`config.mk`:
```
export PLATFORM = ihp-sg13g2
export DESIGN_NAME = pc_gen
export DESIGN_NICKNAME = d
export VERILOG_FILES = /design/src/rtl/pc_gen.sv
export SDC_FILE = /design/constraint.sdc
export NUM_CORES = 1
export LEC_CHECK = 0
export BUFFER_PORTS_ARGS = -buffer_cell sg13g2_buf_2
export CORE_AREA = 20 20 156 132
export CTS_CLUSTER_DIAMETER = 40
export DETAILED_ROUTE_END_ITERATION = 16
export DIE_AREA = 0 0 176 152
export PLACE_DENSITY_LB_ADDON = 0.1
export SYNTH_ARGS = -nofsm -noshare
export SYNTH_HDL_FRONTEND = slang
export SYNTH_SLANG_ARGS = --single-unit
```
`constraint.sdc`:
```
create_clock -name i_clk -period 1.2 [get_ports i_clk]
set_input_delay 0.18 -clock i_clk [delete_from_list [all_inputs] [get_ports i_clk]]
set_output_delay 0.18 -clock i_clk [all_outputs]
set_load 0.005 [all_outputs]
```
`src/rtl/pc_gen.sv`:
```
// pc_gen: program-counter generator for the fetch stage.
// Presents o_pc over a valid/ready handshake, advances by INC on each accepted
// fetch, applies trap > branch > pending redirect priority, buffers one redirect
// that arrives while a fetch is stalled, and supports halt/resume.
// Build option PC_MISALIGN_CHK_EN: misaligned branch targets are dropped and
// reported on o_misalign/o_misalign_pc instead of being silently aligned.
module pc_gen #(
  parameter int unsigned     XLEN       = 32,
  parameter logic [XLEN-1:0] RESET_ADDR = {XLEN{1'b0}},
  parameter int unsigned     INC        = 4,
  parameter int unsigned     ALIGN_BITS = 2
) (
  input  logic            i_clk,
  input  logic            i_rst_n,
  input  logic            i_fetch_ready,
  output logic            o_fetch_valid,
  output logic [XLEN-1:0] o_pc,
  input  logic            i_trap_valid,
  input  logic [XLEN-1:0] i_trap_pc,
  input  logic            i_br_valid,
  input  logic [XLEN-1:0] i_br_pc,
  input  logic            i_halt,
  output logic            o_halted,
  output logic            o_misalign,
  output logic [XLEN-1:0] o_misalign_pc
);

  typedef enum logic [1:0] {
    ST_BOOT = 2'd0,
    ST_RUN  = 2'd1,
    ST_HALT = 2'd2
  } state_e;

  localparam logic [XLEN-1:0] ALIGN_MASK = {{(XLEN-ALIGN_BITS){1'b1}}, {ALIGN_BITS{1'b0}}};
  localparam logic [XLEN-1:0] INC_W      = XLEN'(INC);

  state_e            state_r;
  logic              valid_r;
  logic              halted_r;
  logic [XLEN-1:0]   pc_r;
  logic              pend_v_r;
  logic [XLEN-1:0]   pend_pc_r;
  logic              pend_trap_r;

  logic              fire_s;
  logic              stall_s;
  logic [XLEN-1:0]   trap_tgt_s;
  logic              br_take_s;
  logic [XLEN-1:0]   br_tgt_s;
  logic [XLEN-1:0]   pc_nxt_s;
  logic              pend_v_nxt_s;
  logic [XLEN-1:0]   pend_pc_nxt_s;
  logic              pend_trap_nxt_s;

  assign fire_s     = valid_r & i_fetch_ready;
  assign stall_s    = valid_r & ~i_fetch_ready;
  assign trap_tgt_s = i_trap_pc & ALIGN_MASK;

`ifdef PC_MISALIGN_CHK_EN
  logic            br_misal_s;
  logic            misalign_r;
  logic [XLEN-1:0] misalign_pc_r;

  assign br_misal_s = |(i_br_pc & ~ALIGN_MASK);
  assign br_take_s  = i_br_valid & ~br_misal_s;
  assign br_tgt_s   = i_br_pc;

  // One-cycle report of a dropped misaligned branch target
  always_ff @(posedge i_clk or negedge i_rst_n) begin
    if (!i_rst_n) begin
      misalign_r    <= 1'b0;
      misalign_pc_r <= {XLEN{1'b0}};
    end else begin
      misalign_r    <= i_br_valid & br_misal_s;
      misalign_pc_r <= (i_br_valid & br_misal_s) ? i_br_pc : {XLEN{1'b0}};
    end
  end

  assign o_misalign    = misalign_r;
  assign o_misalign_pc = misalign_pc_r;
`else
  assign br_take_s     = i_br_valid;
  assign br_tgt_s      = i_br_pc & ALIGN_MASK;
  assign o_misalign    = 1'b0;
  assign o_misalign_pc = {XLEN{1'b0}};
`endif

  // Next-PC selection and pending-redirect capture; o_pc is frozen while stalled
  always_comb begin
    pc_nxt_s        = pc_r;
    pend_v_nxt_s    = 1'b0;
    pend_pc_nxt_s   = pend_pc_r;
    pend_trap_nxt_s = pend_trap_r;
    if (stall_s) begin
      pend_v_nxt_s = pend_v_r;
      if (i_trap_valid) begin
        // A trap always replaces whatever is pending
        pend_v_nxt_s    = 1'b1;
        pend_pc_nxt_s   = trap_tgt_s;
        pend_trap_nxt_s = 1'b1;
      end else if (br_take_s && !(pend_v_r && pend_trap_r)) begin
        // A branch may replace a pending branch but never a pending trap
        pend_v_nxt_s    = 1'b1;
        pend_pc_nxt_s   = br_tgt_s;
        pend_trap_nxt_s = 1'b0;
      end else begin
        pend_v_nxt_s = pend_v_r;
      end
    end else begin
      // Not stalled: either fire in RUN or no handshake outstanding (BOOT/HALT)
      if (i_trap_valid) begin
        pc_nxt_s = trap_tgt_s;
      end else if (br_take_s) begin
        pc_nxt_s = br_tgt_s;
      end else if (pend_v_r) begin
        pc_nxt_s = pend_pc_r;
      end else if (fire_s) begin
        pc_nxt_s = pc_r + INC_W;
      end else begin
        pc_nxt_s = pc_r;
      end
    end
  end

  // PC and pending-slot registers
  always_ff @(posedge i_clk or negedge i_rst_n) begin
    if (!i_rst_n) begin
      pc_r        <= RESET_ADDR;
      pend_v_r    <= 1'b0;
      pend_pc_r   <= {XLEN{1'b0}};
      pend_trap_r <= 1'b0;
    end else begin
      pc_r        <= pc_nxt_s;
      pend_v_r    <= pend_v_nxt_s;
      pend_pc_r   <= pend_pc_nxt_s;
      pend_trap_r <= pend_trap_nxt_s;
    end
  end

  // Fetch-control FSM; valid and halted are registered alongside the state
  always_ff @(posedge i_clk or negedge i_rst_n) begin
    if (!i_rst_n) begin
      state_r  <= ST_BOOT;
      valid_r  <= 1'b0;
      halted_r <= 1'b0;
    end else begin
      case (state_r)
        ST_BOOT, ST_HALT: begin
          if (i_halt) begin
            state_r  <= ST_HALT;
            valid_r  <= 1'b0;
            halted_r <= 1'b1;
          end else begin
            state_r  <= ST_RUN;
            valid_r  <= 1'b1;
            halted_r <= 1'b0;
          end
        end
        ST_RUN: begin
          // A stalled request must complete before halting
          if (i_halt && !stall_s) begin
            state_r  <= ST_HALT;
            valid_r  <= 1'b0;
            halted_r <= 1'b1;
          end else begin
            state_r  <= ST_RUN;
            valid_r  <= 1'b1;
            halted_r <= 1'b0;
          end
        end
        default: begin
          state_r  <= ST_BOOT;
          valid_r  <= 1'b0;
          halted_r <= 1'b0;
        end
      endcase
    end
  end

  assign o_fetch_valid = valid_r;
  assign o_pc          = pc_r;
  assign o_halted      = halted_r;

endmodule

```
Word-level counts from Yosys, hierarchy flattened
Index checks and enable logic that the tools add are counted.

operators by class
  add/subtract/negate cells = 1
  reduce and logical (&&, ||, !) cells = 11
  bitwise gates (word level) = 4
  eq/ne operators = 3
  mux-type cells = 20

operator list
  cell                                                                      count
  32-bit two-way mux                                                        6
  32-bit by 3-bit adder with 32-bit output (second input constant)          1
  1-bit two-way mux                                                         9
  2-bit two-way mux                                                         2
  1-bit case mux with 2 select lines                                        2
  2-bit case mux with 2 select lines                                        1
  2-bit AND reduction                                                       2
  4-bit nonzero test                                                        1
  1-bit logical AND                                                         3
  3-bit by 2-bit inequality test with 1-bit output (second input constant)  1
  1-bit AND                                                                 2
  2-bit by 1-bit equality test with 1-bit output (second input constant)    1
  2-bit equality test (second input constant)                               1
  1-bit zero test                                                           2
  2-bit zero test                                                           1
  1-bit NOT                                                                 2
  2-bit nonzero test                                                        1
  2-bit OR reduction                                                        1

storage, ports and cells
  word-level logic and storage cells = 46
  input bits = 70
  register bits after elaboration = 70
  output and inout port bits = 67

Logic depth before layout (Yosys ltp)
Gate-level depths: netlist of the first run.

  word-level depth = 6
  mapped depth = 8
  gate-level depth less buffers = 5

Least setup slack after synthesis of the first run
OpenSTA, ideal clock, no wires.

  kind = register -> register
  start point = reg pc_r[10] (netlist: o_pc[10])
  end point = reg pc_r[25] (netlist: o_pc[25])
  path slack = 36 ps
  clock period less this slack = 1164 ps
  stages on the path, launching flop included = 7
  data arrival time = 1042 ps
  cell sequence = dfrbpq_1 nand4_1 or4_1 buf_2 or3_1 a21oi_1 o21ai_1

on the way
  cells in the longest elaborated chain, start to end = 5

RTL lines
  element                                   line  text
  start, declared                           40    logic [XLEN-1:0] pc_r;
  start signal, assigned                    133   pc_r <= pc_nxt_s;
  32-bit by 3-bit adder with 32-bit output  118   pc_nxt_s = pc_r + INC_W;
  32-bit two-way mux                        117   end else if (fire_s) begin
  32-bit two-way mux                        115   end else if (pend_v_r) begin
  32-bit two-way mux                        113   end else if (br_take_s) begin
  32-bit two-way mux                        111   if (i_trap_valid) begin

No other way between the ends. The select of a mux whose other input is x is not followed.
A chain may end at the register's enable or synchronous reset.

Worst setup path after layout of the first run
  start point = reg pc_r[16] (netlist: o_pc[16])
  end point = reg pc_r[19] (netlist: o_pc[19])

The elaborated chain is that of the path after synthesis.

==> results.json, run 1 <==
{
  "failed_checks": "fanout limit, setup timing",
  "synth-seq-cells": 64,
  "path_class": "reg -> reg",
  "instances_no_fill": 771,
  "io_buffers": 97,
  "fmax_mhz": 829,
  "p_leak_uw": 0.335,
  "core_sq_um": 14400,
  "start_kind": "flop",
  "layout.nets": 843,
  "metal3WireLength_microns": 10300,
  "numClockSinks": 64,
  "clkTransAtPathRegs_ns": 0.03,
  "min_from": "i_fetch_ready",
  "regToRegStartpoint": "o_pc[16]",
  "grt_first_pass_wirelength_microns": 31600,
  "antenna_found_initial": 0,
  "die_w_microns": 176,
  "worst_slack_ns": -0.00663,
  "row_count": 28,
  "setup_viol": 3,
  "peakVddDrop_mv": 9.10,
  "grt_max_degree": 17,
  "antenna_left": 0,
  "multi_input_area_sq_um": 3990,
  "seq_area_frac_synth_pct": 40.2,
  "vias": 4825,
  "final_common_cell": "buf_2",
  "cp_max_fo": 6,
  "start_util_pct": 54.3,
  "regArea_sq_um": 3150,
  "tightest_slew_ns": 0.243,
  "synth_area_sq_um": 7800,
  "place_congestion": 0.562,
  "metal4_usage_pct": 0,
  "dp.cells": 737,
  "skew_ns": 0.00387,
  "track_usage_pct": 10.3,
  "cap_viol_max_count": 0,
  "post-dp-hpwl_microns": 16900,
  "drv_fanout": 1,
  "die_area_sq_um": 26800,
  "hold_viol_final": 0,
  "drt-total-wl_microns": 21100,
  "pre_cts_slack_ns": -0.0276,
  "nWellTaps": 0,
  "rsz0062_at_grt": "true",
  "cts_tree": "done",
  "drtPass1Iterations": 4,
  "end_kind": "flop",
  "stdcell_area_sq_um": 10100,
  "synth_cells": 574,
  "synth.avg_cell_area_sq_um": 13.6,
  "htree_levels": 4,
  "slew-limit-headroom_pct": 90.3,
  "drt-wirelength-per-cell_microns": 27.3,
  "slowest_delay_ns": 0.22,
  "yosys_warnings": 1,
  "yosysUniqueCellTypes": 29,
  "drcViolationCount": 0,
  "drive_gt1_share_pct": 25.9,
  "cts_root_buffer": "buf_4",
  "maxSlewViolCount": 0,
  "crit_start": "o_pc[16]",
  "diodes": 0,
  "grt_overflow": 0,
  "die_h_microns": 152,
  "vias_per_cell": 6.26,
  "ios": 137,
  "wl_metal4_microns": 918,
  "worstPathCellList": "nand4_1 > buf_4 > or4_1 > buf_8 > nor4_2 > nor2_1 > o21ai_1",
  "hp-class": "in -> reg",
  "grt_use_metal3_pct": 18.5,
  "drtIter0Drc": 345,
  "crit_slowest_cell": "or4_1",
  "clkLatencyLatePin_ns": 0.34,
  "outcome": "finished, violations left",
  "crit_arrival_ns": 1.40,
  "fin_crit_sh_pct": 101,
  "finalSetupTns_ns": -0.0130,
  "grt-busiest-layer": "Metal2",
  "cp.required_ns": 1.39,
  "area_growth_pct": 28.9,
  "layout_common_cells": "133 x buf_2, 75 x buf_1, 73 x o21ai_1, 66 x a21oi_1, 57 x dfrbpq_1",
  "min_period_ns": 1.21,
  "clockBufferDepth": 2,
  "wirelength_metal2_microns": 9840,
  "grt_pass1_vias": 4881,
  "placed_area_sq_um": 9330,
  "final_util_pct": 70.0,
  "grt_util_metal2_pct": 23.3,
  "cts_buffers": 17,
  "fill_cells": 712,
  "p_per_area_nw_per_um2": 657
}
-- kinds of logic after synthesis --
group                  share of synthesized area (%)
AO/OA/AOI/OAI                                   22.6
buffers and inverters                           10.2
flip-flops                                      40.2
multiplexers                                   0.930
other                                         0.0930
AND/OR/NAND/NOR                                 26.0
-- metrics by stage --
stage          total power, uW  hold slack [ns]
6_report                  6610           0.0464
5_1_grt                   6890           0.0398
4_1_cts                   6570           0.0324
3_5_place_dp              4940            0.296
3_3_place_gp              4890            0.285
2_1_floorplan             4310            0.249
-- synth_stat cells (all sizes together) --
master,n,area [sq um]
a22oi,30,325
or4,4,58.1
buf,84,691
or3,2,25.4
and2,24,218
and3,2,25.4
mux2,4,72.6
and4,7,102
or2,2,18.1
a221oi,11,160
nor2b,18,163
nor4,16,229
nand3,11,99.8
inv,19,103
tielo,1,7.26
dfrbpq,64,3140
nand4,15,163
a21oi,68,617
nand2b,18,163
nand3b,3,38.1
nor2,56,406
nor3,4,43.5
o21ai,73,662
nand2,38,276
-- worst max-delay path, delay by kind of cell, from the launching register on --
kind	cells	cell delay [ns]
buf+inv	2	0.23
compound gates	1	0.12
flops	1	0.18
simple gates	4	0.54
-- worst paths after layout --
kind | end | slack (ns) | cells after the start
min reg2reg | state_r[0] | 0.30 | 1
max | o_pc[19] | -0.007 | 7
max reg2reg | o_pc[19] | -0.007 | 7
min in group asynchronous | pend_pc_r[6] | 0.10 | 1
max in group asynchronous | o_pc[18] | 0.71 | 3
min | o_halted | 0.05 | 3
-- final cells by class --
| cell class | count | share of cell area (%) |
|---|---|---|
| Multi-Input combinational cell | 406 | 39.7 |
| Sequential cell | 64 | 31.3 |
| Timing Repair Buffer | 230 | 21.6 |
| Clock buffer | 17 | 3.90 |
| Tie cell | 35 | 2.53 |
| Inverter | 19 | 1.03 |
-- registers in the layout, summed over array words and instances (netlist names) --
name / flops
o_halted: 1
state_r: 1
pend_trap_r: 1
o_pc: 30
pend_v_r: 1
pend_pc_r: 30
-- metal layers --
layer / vias to the layer above / share of wire [%]
Metal5: - / 0.052
Metal4: 2 / 4.4
Metal3: 192 / 49
Metal2: 2228 / 47
Metal1: 2403 / -
-- what timing repair did --
item | 4_1_cts | 5_1_grt
setup buffers | 6 | 10
hold buffers | 1 | 0
cloned | 0 | 0
resized for setup | 12 | 24
endpoints found under the hold margin | 2 | 0
endpoints found under the setup margin | 14 | 37
pin swaps | 12 | 29
-- where the power goes --
group | switching, uW | total [uW] | internal [uW]
sequential | 213 | 3660 | 3440
combinational | 746 | 1350 | 601
clock | 603 | 1610 | 1000
total | 1560 | 6610 | 5050
Note: power is estimated with default switching activity, not from simulation.
==> run 2, diff against run 1 <==
--- a/config.mk
+++ b/config.mk
@@ -6,11 +6,11 @@
 export NUM_CORES = 1
 export LEC_CHECK = 0
 export BUFFER_PORTS_ARGS = -buffer_cell sg13g2_buf_2
-export CORE_AREA = 20 20 156 132
+export CORE_AREA = 20 20 163 137
 export CTS_CLUSTER_DIAMETER = 40
 export DETAILED_ROUTE_END_ITERATION = 16
-export DIE_AREA = 0 0 176 152
-export PLACE_DENSITY_LB_ADDON = 0.1
+export DIE_AREA = 0 0 183 157
+export PLACE_DENSITY = 0.83
 export SYNTH_ARGS = -nofsm -noshare
 export SYNTH_HDL_FRONTEND = slang
 export SYNTH_SLANG_ARGS = --single-unit
==> constraint.sdc (replaced) <==
create_clock -name i_clk -period 1.1 [get_ports i_clk]
set_input_delay 0.165 -clock i_clk [delete_from_list [all_inputs] [get_ports i_clk]]
set_output_delay 0.165 -clock i_clk [all_outputs]
set_load 0.005 [all_outputs]
==> results.json, run 2 (synthesis gave the netlist of run 1 again) <==
{
  "cts_buffers": 17,
  "wirelength_metal2_microns": 11100,
  "worst_slack_ns": -0.227,
  "placed_area_sq_um": 9690,
  "area_growth_pct": 41.3,
  "drive_gt1_share_pct": 26.1,
  "drt-total-wl_microns": 24400,
  "cp.required_ns": 1.25,
  "drtIter0Drc": 533,
  "hp-class": "in -> reg",
  "p_per_area_nw_per_um2": 807,
  "post-dp-hpwl_microns": 17700,
  "crit_slowest_cell": "dfrbpq_1",
  "path_class": "reg -> reg",
  "vias": 5512,
  "fin_crit_sh_pct": 121,
  "peakVddDrop_mv": 18.0,
  "setup_viol": 25,
  "fill_cells": 768,
  "grt_pass1_vias": 5187,
  "antenna_left": 0,
  "die_h_microns": 157,
  "die_w_microns": 183,
  "worstPathCellList": "nand4_1 > buf_2 > nor4_2 > buf_2 > buf_1 > and4_1 > o21ai_1 > o21ai_1",
  "maxSlewViolCount": 0,
  "wl_metal4_microns": 2390,
  "grt_first_pass_wirelength_microns": 36100,
  "hold_viol_final": 0,
  "track_usage_pct": 11.1,
  "drt-wirelength-per-cell_microns": 29.4,
  "htree_levels": 4,
  "metal3WireLength_microns": 10800,
  "clkTransAtPathRegs_ns": 0.03,
  "failed_checks": "fanout limit, setup timing",
  "vias_per_cell": 6.66,
  "core_sq_um": 16200,
  "clkLatencyLatePin_ns": 0.29,
  "final_common_cell": "buf_2",
  "drv_fanout": 1,
  "tightest_slew_ns": 0.251,
  "diodes": 0,
  "rsz0062_at_grt": "true",
  "regToRegStartpoint": "o_pc[5]",
  "instances_no_fill": 828,
  "stdcell_area_sq_um": 11000,
  "outcome": "finished, violations left",
  "nWellTaps": 0,
  "final_util_pct": 68.2,
  "cp_max_fo": 7,
  "slew-limit-headroom_pct": 90.0,
  "cap_viol_max_count": 0,
  "fin_total_pwr_uw": 8900,
  "grt_max_degree": 17,
  "drcViolationCount": 0,
  "start_kind": "flop",
  "start_util_pct": 48.3,
  "min_period_ns": 1.33,
  "crit_arrival_ns": 1.48,
  "cts_root_buffer": "buf_8",
  "numClockSinks": 64,
  "layout.nets": 885,
  "place_congestion": 0.560,
  "drtPass1Iterations": 5,
  "p_leak_uw": 0.414,
  "finalSetupTns_ns": -4.29,
  "cts_tree": "done",
  "io_buffers": 97,
  "antenna_found_initial": 0,
  "die_area_sq_um": 28700,
  "dp.cells": 771,
  "slowest_delay_ns": 0.21,
  "crit_start": "o_pc[5]",
  "end_kind": "flop",
  "row_count": 30,
  "skew_ns": 0.00489,
  "ios": 137,
  "layout_common_cells": "132 x buf_2, 122 x buf_1, 73 x o21ai_1, 64 x a21oi_1, 55 x dfrbpq_1",
  "grt_overflow": 0,
  "clockBufferDepth": 2,
  "fmax_mhz": 754,
  "min_from": "i_trap_pc[9]"
}
## run 2: cell types whose count changed in the layout (fill, tap and decap cells not counted), moves of 2 or more
cell,delta
buf_1,+47
buf_8,-6
dfrbpq_1,-2
a21oi_1,-2
a21oi_2,+2
dfrbpq_2,+2
buf_16,+16
## run 2: path summary, 6_finish.rpt
| kind | cells past startpoint | to | slack, ns |
|---|---|---|---|
| setup / recovery | 8 | o_pc[27] | -0.23 |
| hold / removal | 3 | pend_pc_r[9] | 0.11 |
| setup reg to reg | 8 | o_pc[27] | -0.23 |
| hold reg to reg | 1 | state_r[0] | 0.29 |
| max in group asynchronous | 3 | pend_pc_r[19] | 0.58 |
| min in group asynchronous | 1 | pend_pc_r[12] | 0.14 |
## run 2: through the flow
stage | hold slack (ns) | setup slack, ns
CTS | 0.0920 | -0.145
finish | 0.113 | -0.227
global placement | 0.283 | -0.0725
global route | 0.0999 | -0.271
floorplan | 0.234 | -0.0231
detailed placement | 0.289 | -0.165
## run 2: cell type report
class | instances | area, sq um | share of cell area (%)
clock buffers | 32 | 858 | 7.78
inverters | 19 | 103 | 0.938
multi-input cells | 406 | 4020 | 36.5
flip-flops and latches | 64 | 3150 | 28.6
tie cells | 35 | 254 | 2.30
repair buffers | 272 | 2640 | 23.9
## run 2: routing by layer
layer   share of wire [%]  up-vias  track usage, %
Metal4                9.8       17           0.660
Metal1                  -     2508               -
Metal5               0.31        -               0
Metal3                 44      406            17.4
Metal2                 46     2581            27.8
## run 2: where the power goes
part	internal (uW)	total, uW	switching [uW]
clock	2330	3240	917
combinational	742	1670	929
sequential	3760	3990	225
## run 2: timing repair
| item | CTS | global route |
|---|---|---|
| setup buffers | 20 | 9 |
| hold endpoints to repair | 1 | 0 |
| gates cloned | 0 | 0 |
| gates resized for setup | 19 | 28 |
| setup endpoints to repair | 29 | 51 |
| pin swaps | 32 | 26 |
| hold buffers | 1 | 0 |
## run 2: worst max-delay path: cells and delay by family (launching register included)
family	cells	cell delay (ns)
and+or+nand+nor	3	0.45
buffers and inverters	3	0.38
AOI/OAI and AO/OA	2	0.16
DFF	1	0.21
==> run 3, diff against run 2 <==
--- a/config.mk
+++ b/config.mk
@@ -6,11 +6,12 @@
 export NUM_CORES = 1
 export LEC_CHECK = 0
 export BUFFER_PORTS_ARGS = -buffer_cell sg13g2_buf_2
-export CORE_AREA = 20 20 163 137
+export CORE_AREA = 20 20 161 136
+export CTS_BUF_LIST = sg13g2_buf_8
 export CTS_CLUSTER_DIAMETER = 40
 export DETAILED_ROUTE_END_ITERATION = 16
-export DIE_AREA = 0 0 183 157
-export PLACE_DENSITY = 0.83
+export DIE_AREA = 0 0 181 156
+export PLACE_DENSITY = 0.84
 export SYNTH_ARGS = -nofsm -noshare
 export SYNTH_HDL_FRONTEND = slang
 export SYNTH_SLANG_ARGS = --single-unit
==> results.json, run 3 (synthesis gave the netlist of run 1 again) <==
{
  "p_per_area_nw_per_um2": 711,
  "rsz0062_at_grt": "true",
  "tightest_slew_ns": 0.243,
  "die_w_microns": 181,
  "drv_fanout": 1,
  "cap_viol_max_count": 0,
  "crit_arrival_ns": 1.47,
  "numClockSinks": 64,
  "min_period_ns": 1.37,
  "wl_metal4_microns": 2540,
  "vias": 5453,
  "drt-total-wl_microns": 24100,
  "cp_max_fo": 4,
  "place_congestion": 0.582,
  "diodes": 0,
  "hold_viol_final": 0,
  "layout_common_cells": "134 x buf_2, 113 x buf_1, 73 x o21ai_1, 61 x a21oi_1, 53 x dfrbpq_1",
  "skew_ns": 0.00619,
  "clockBufferDepth": 2,
  "grt_pass1_vias": 5092,
  "fin_total_pwr_uw": 7600,
  "path_buf_inv": 3,
  "antenna_left": 0,
  "area_growth_pct": 36.9,
  "cp.required_ns": 1.21,
  "worst_slack_ns": -0.268,
  "grt_max_degree": 17,
  "min_from": "i_halt",
  "die_h_microns": 156,
  "pre_cts_slack_ns": -0.121,
  "drtPass1Iterations": 5,
  "slew-limit-headroom_pct": 90.3,
  "worstPathCellList": "buf_2 > and4_1 > nand4_1 > buf_4 > buf_1 > or4_1 > nor4_2 > nand3b_1",
  "setup_viol": 30,
  "nWellTaps": 0,
  "slowest_delay_ns": 0.19,
  "post-dp-hpwl_microns": 17400,
  "drive_gt1_share_pct": 26.7,
  "start_kind": "flop",
  "die_area_sq_um": 28200,
  "failed_checks": "fanout limit, setup timing",
  "holdBufCountCts": 0,
  "regToRegStartpoint": "o_pc[5]",
  "hp-class": "in -> reg",
  "cts_root_buffer": "buf_8",
  "end_kind": "flop",
  "vias_per_cell": 6.56,
  "htree_levels": 4,
  "start_util_pct": 50.6,
  "ios": 137,
  "drcViolationCount": 0,
  "cts_buffers": 17,
  "core_sq_um": 15400,
  "drt-wirelength-per-cell_microns": 29.0,
  "cts_tree": "done",
  "grt_first_pass_wirelength_microns": 33900,
  "final_common_cell": "buf_2",
  "layout.nets": 888,
  "cp_top_family": "simple AND/OR/NAND/NOR gates",
  "grt_overflow": 0,
  "crit_slowest_cell": "dfrbpq_2",
  "clkLatencyLatePin_ns": 0.23,
  "crit_start": "o_pc[5]",
  "antenna_found_initial": 0,
  "wirelength_metal2_microns": 10800,
  "dp.cells": 770,
  "track_usage_pct": 10.6,
  "p_leak_uw": 0.389,
  "maxSlewViolCount": 0,
  "clkTransAtPathRegs_ns": 0.03,
  "fmax_mhz": 731,
  "io_buffers": 97,
  "row_count": 29,
  "instances_no_fill": 831,
  "peakVddDrop_mv": 14.2,
  "drtIter0Drc": 554,
  "path_class": "reg -> reg",
  "fin_crit_sh_pct": 124,
  "metal3WireLength_microns": 10600,
  "outcome": "finished, violations left"
}
-- run 3: cell count changes in the layout (fill, tap and decap cells not counted), sizes merged --
cell,change
inv,+15
dlygate4sd3,-1
buf,-11
-- run 3: stage by stage --
stage / setup TNS, ns / area [sq um] / hold slack [ns] / utilization [%]
3_5_place_dp: -1.96 / 9600 / 0.296 / 62.3
5_1_grt: -5.23 / 10700 / 0.0728 / 69.3
3_3_place_gp: -0.777 / 9600 / 0.283 / 62.3
2_1_floorplan: -0.0434 / 8140 / 0.234 / -
4_1_cts: -1.44 / 10300 / 0.0661 / 67.0
6_report: -4.14 / 10700 / 0.0781 / 69.3
-- run 3: worst register-to-register path, stage delays in order, from the launching register on --
cell	delay, ns
dfrbpq_2	0.19
buf_2	0.08
and4_1	0.19
nand4_1	0.14
buf_4	0.13
buf_1	0.08
or4_1	0.19
nor4_2	0.12
nand3b_1	0.11
-- run 3: layer usage --
metal,global-route usage (%),up-vias,share of wire (%)
Metal3,17.0,437,44
Metal4,1.03,38,11
Metal2,25.4,2472,45
Metal5,0,-,0.75
Metal1,-,2506,-
-- run 3: layout make-up --
class / instances / area (sq um)
multi-input cells: 406 / 4060
inverters: 19 / 103
clock inverters: 15 / 81.6
tie cells: 35 / 254
repair buffers: 275 / 2630
flip-flops and latches: 64 / 3160
fillers: 674 / 4740
clock buffers: 17 / 401
-- run 3: path summary, 6_finish.rpt --
path                                 end  slack (ns)  depth (start not counted)
min in group asynchronous  pend_pc_r[11]        0.32                          2
max in group asynchronous  pend_pc_r[29]        0.59                          3
setup reg to reg                o_pc[29]       -0.27                          8
setup / recovery                o_pc[29]       -0.27                          8
hold reg to reg             pend_pc_r[9]        0.31                          2
hold / removal                state_r[0]        0.08                          2
-- run 3: repair_timing --
| action | CTS | global route |
|---|---|---|
| hold endpoints to repair | 0 | 0 |
| setup buffers | 14 | 15 |
| pin swaps | 29 | 32 |
| resized for setup | 20 | 45 |
| endpoints found under the setup margin | 30 | 42 |
-- run 3: power breakdown --
part	switching, uW	internal [uW]	total [uW]
logic	940	749	1690
clock network	749	1160	1910
registers	232	3760	4000
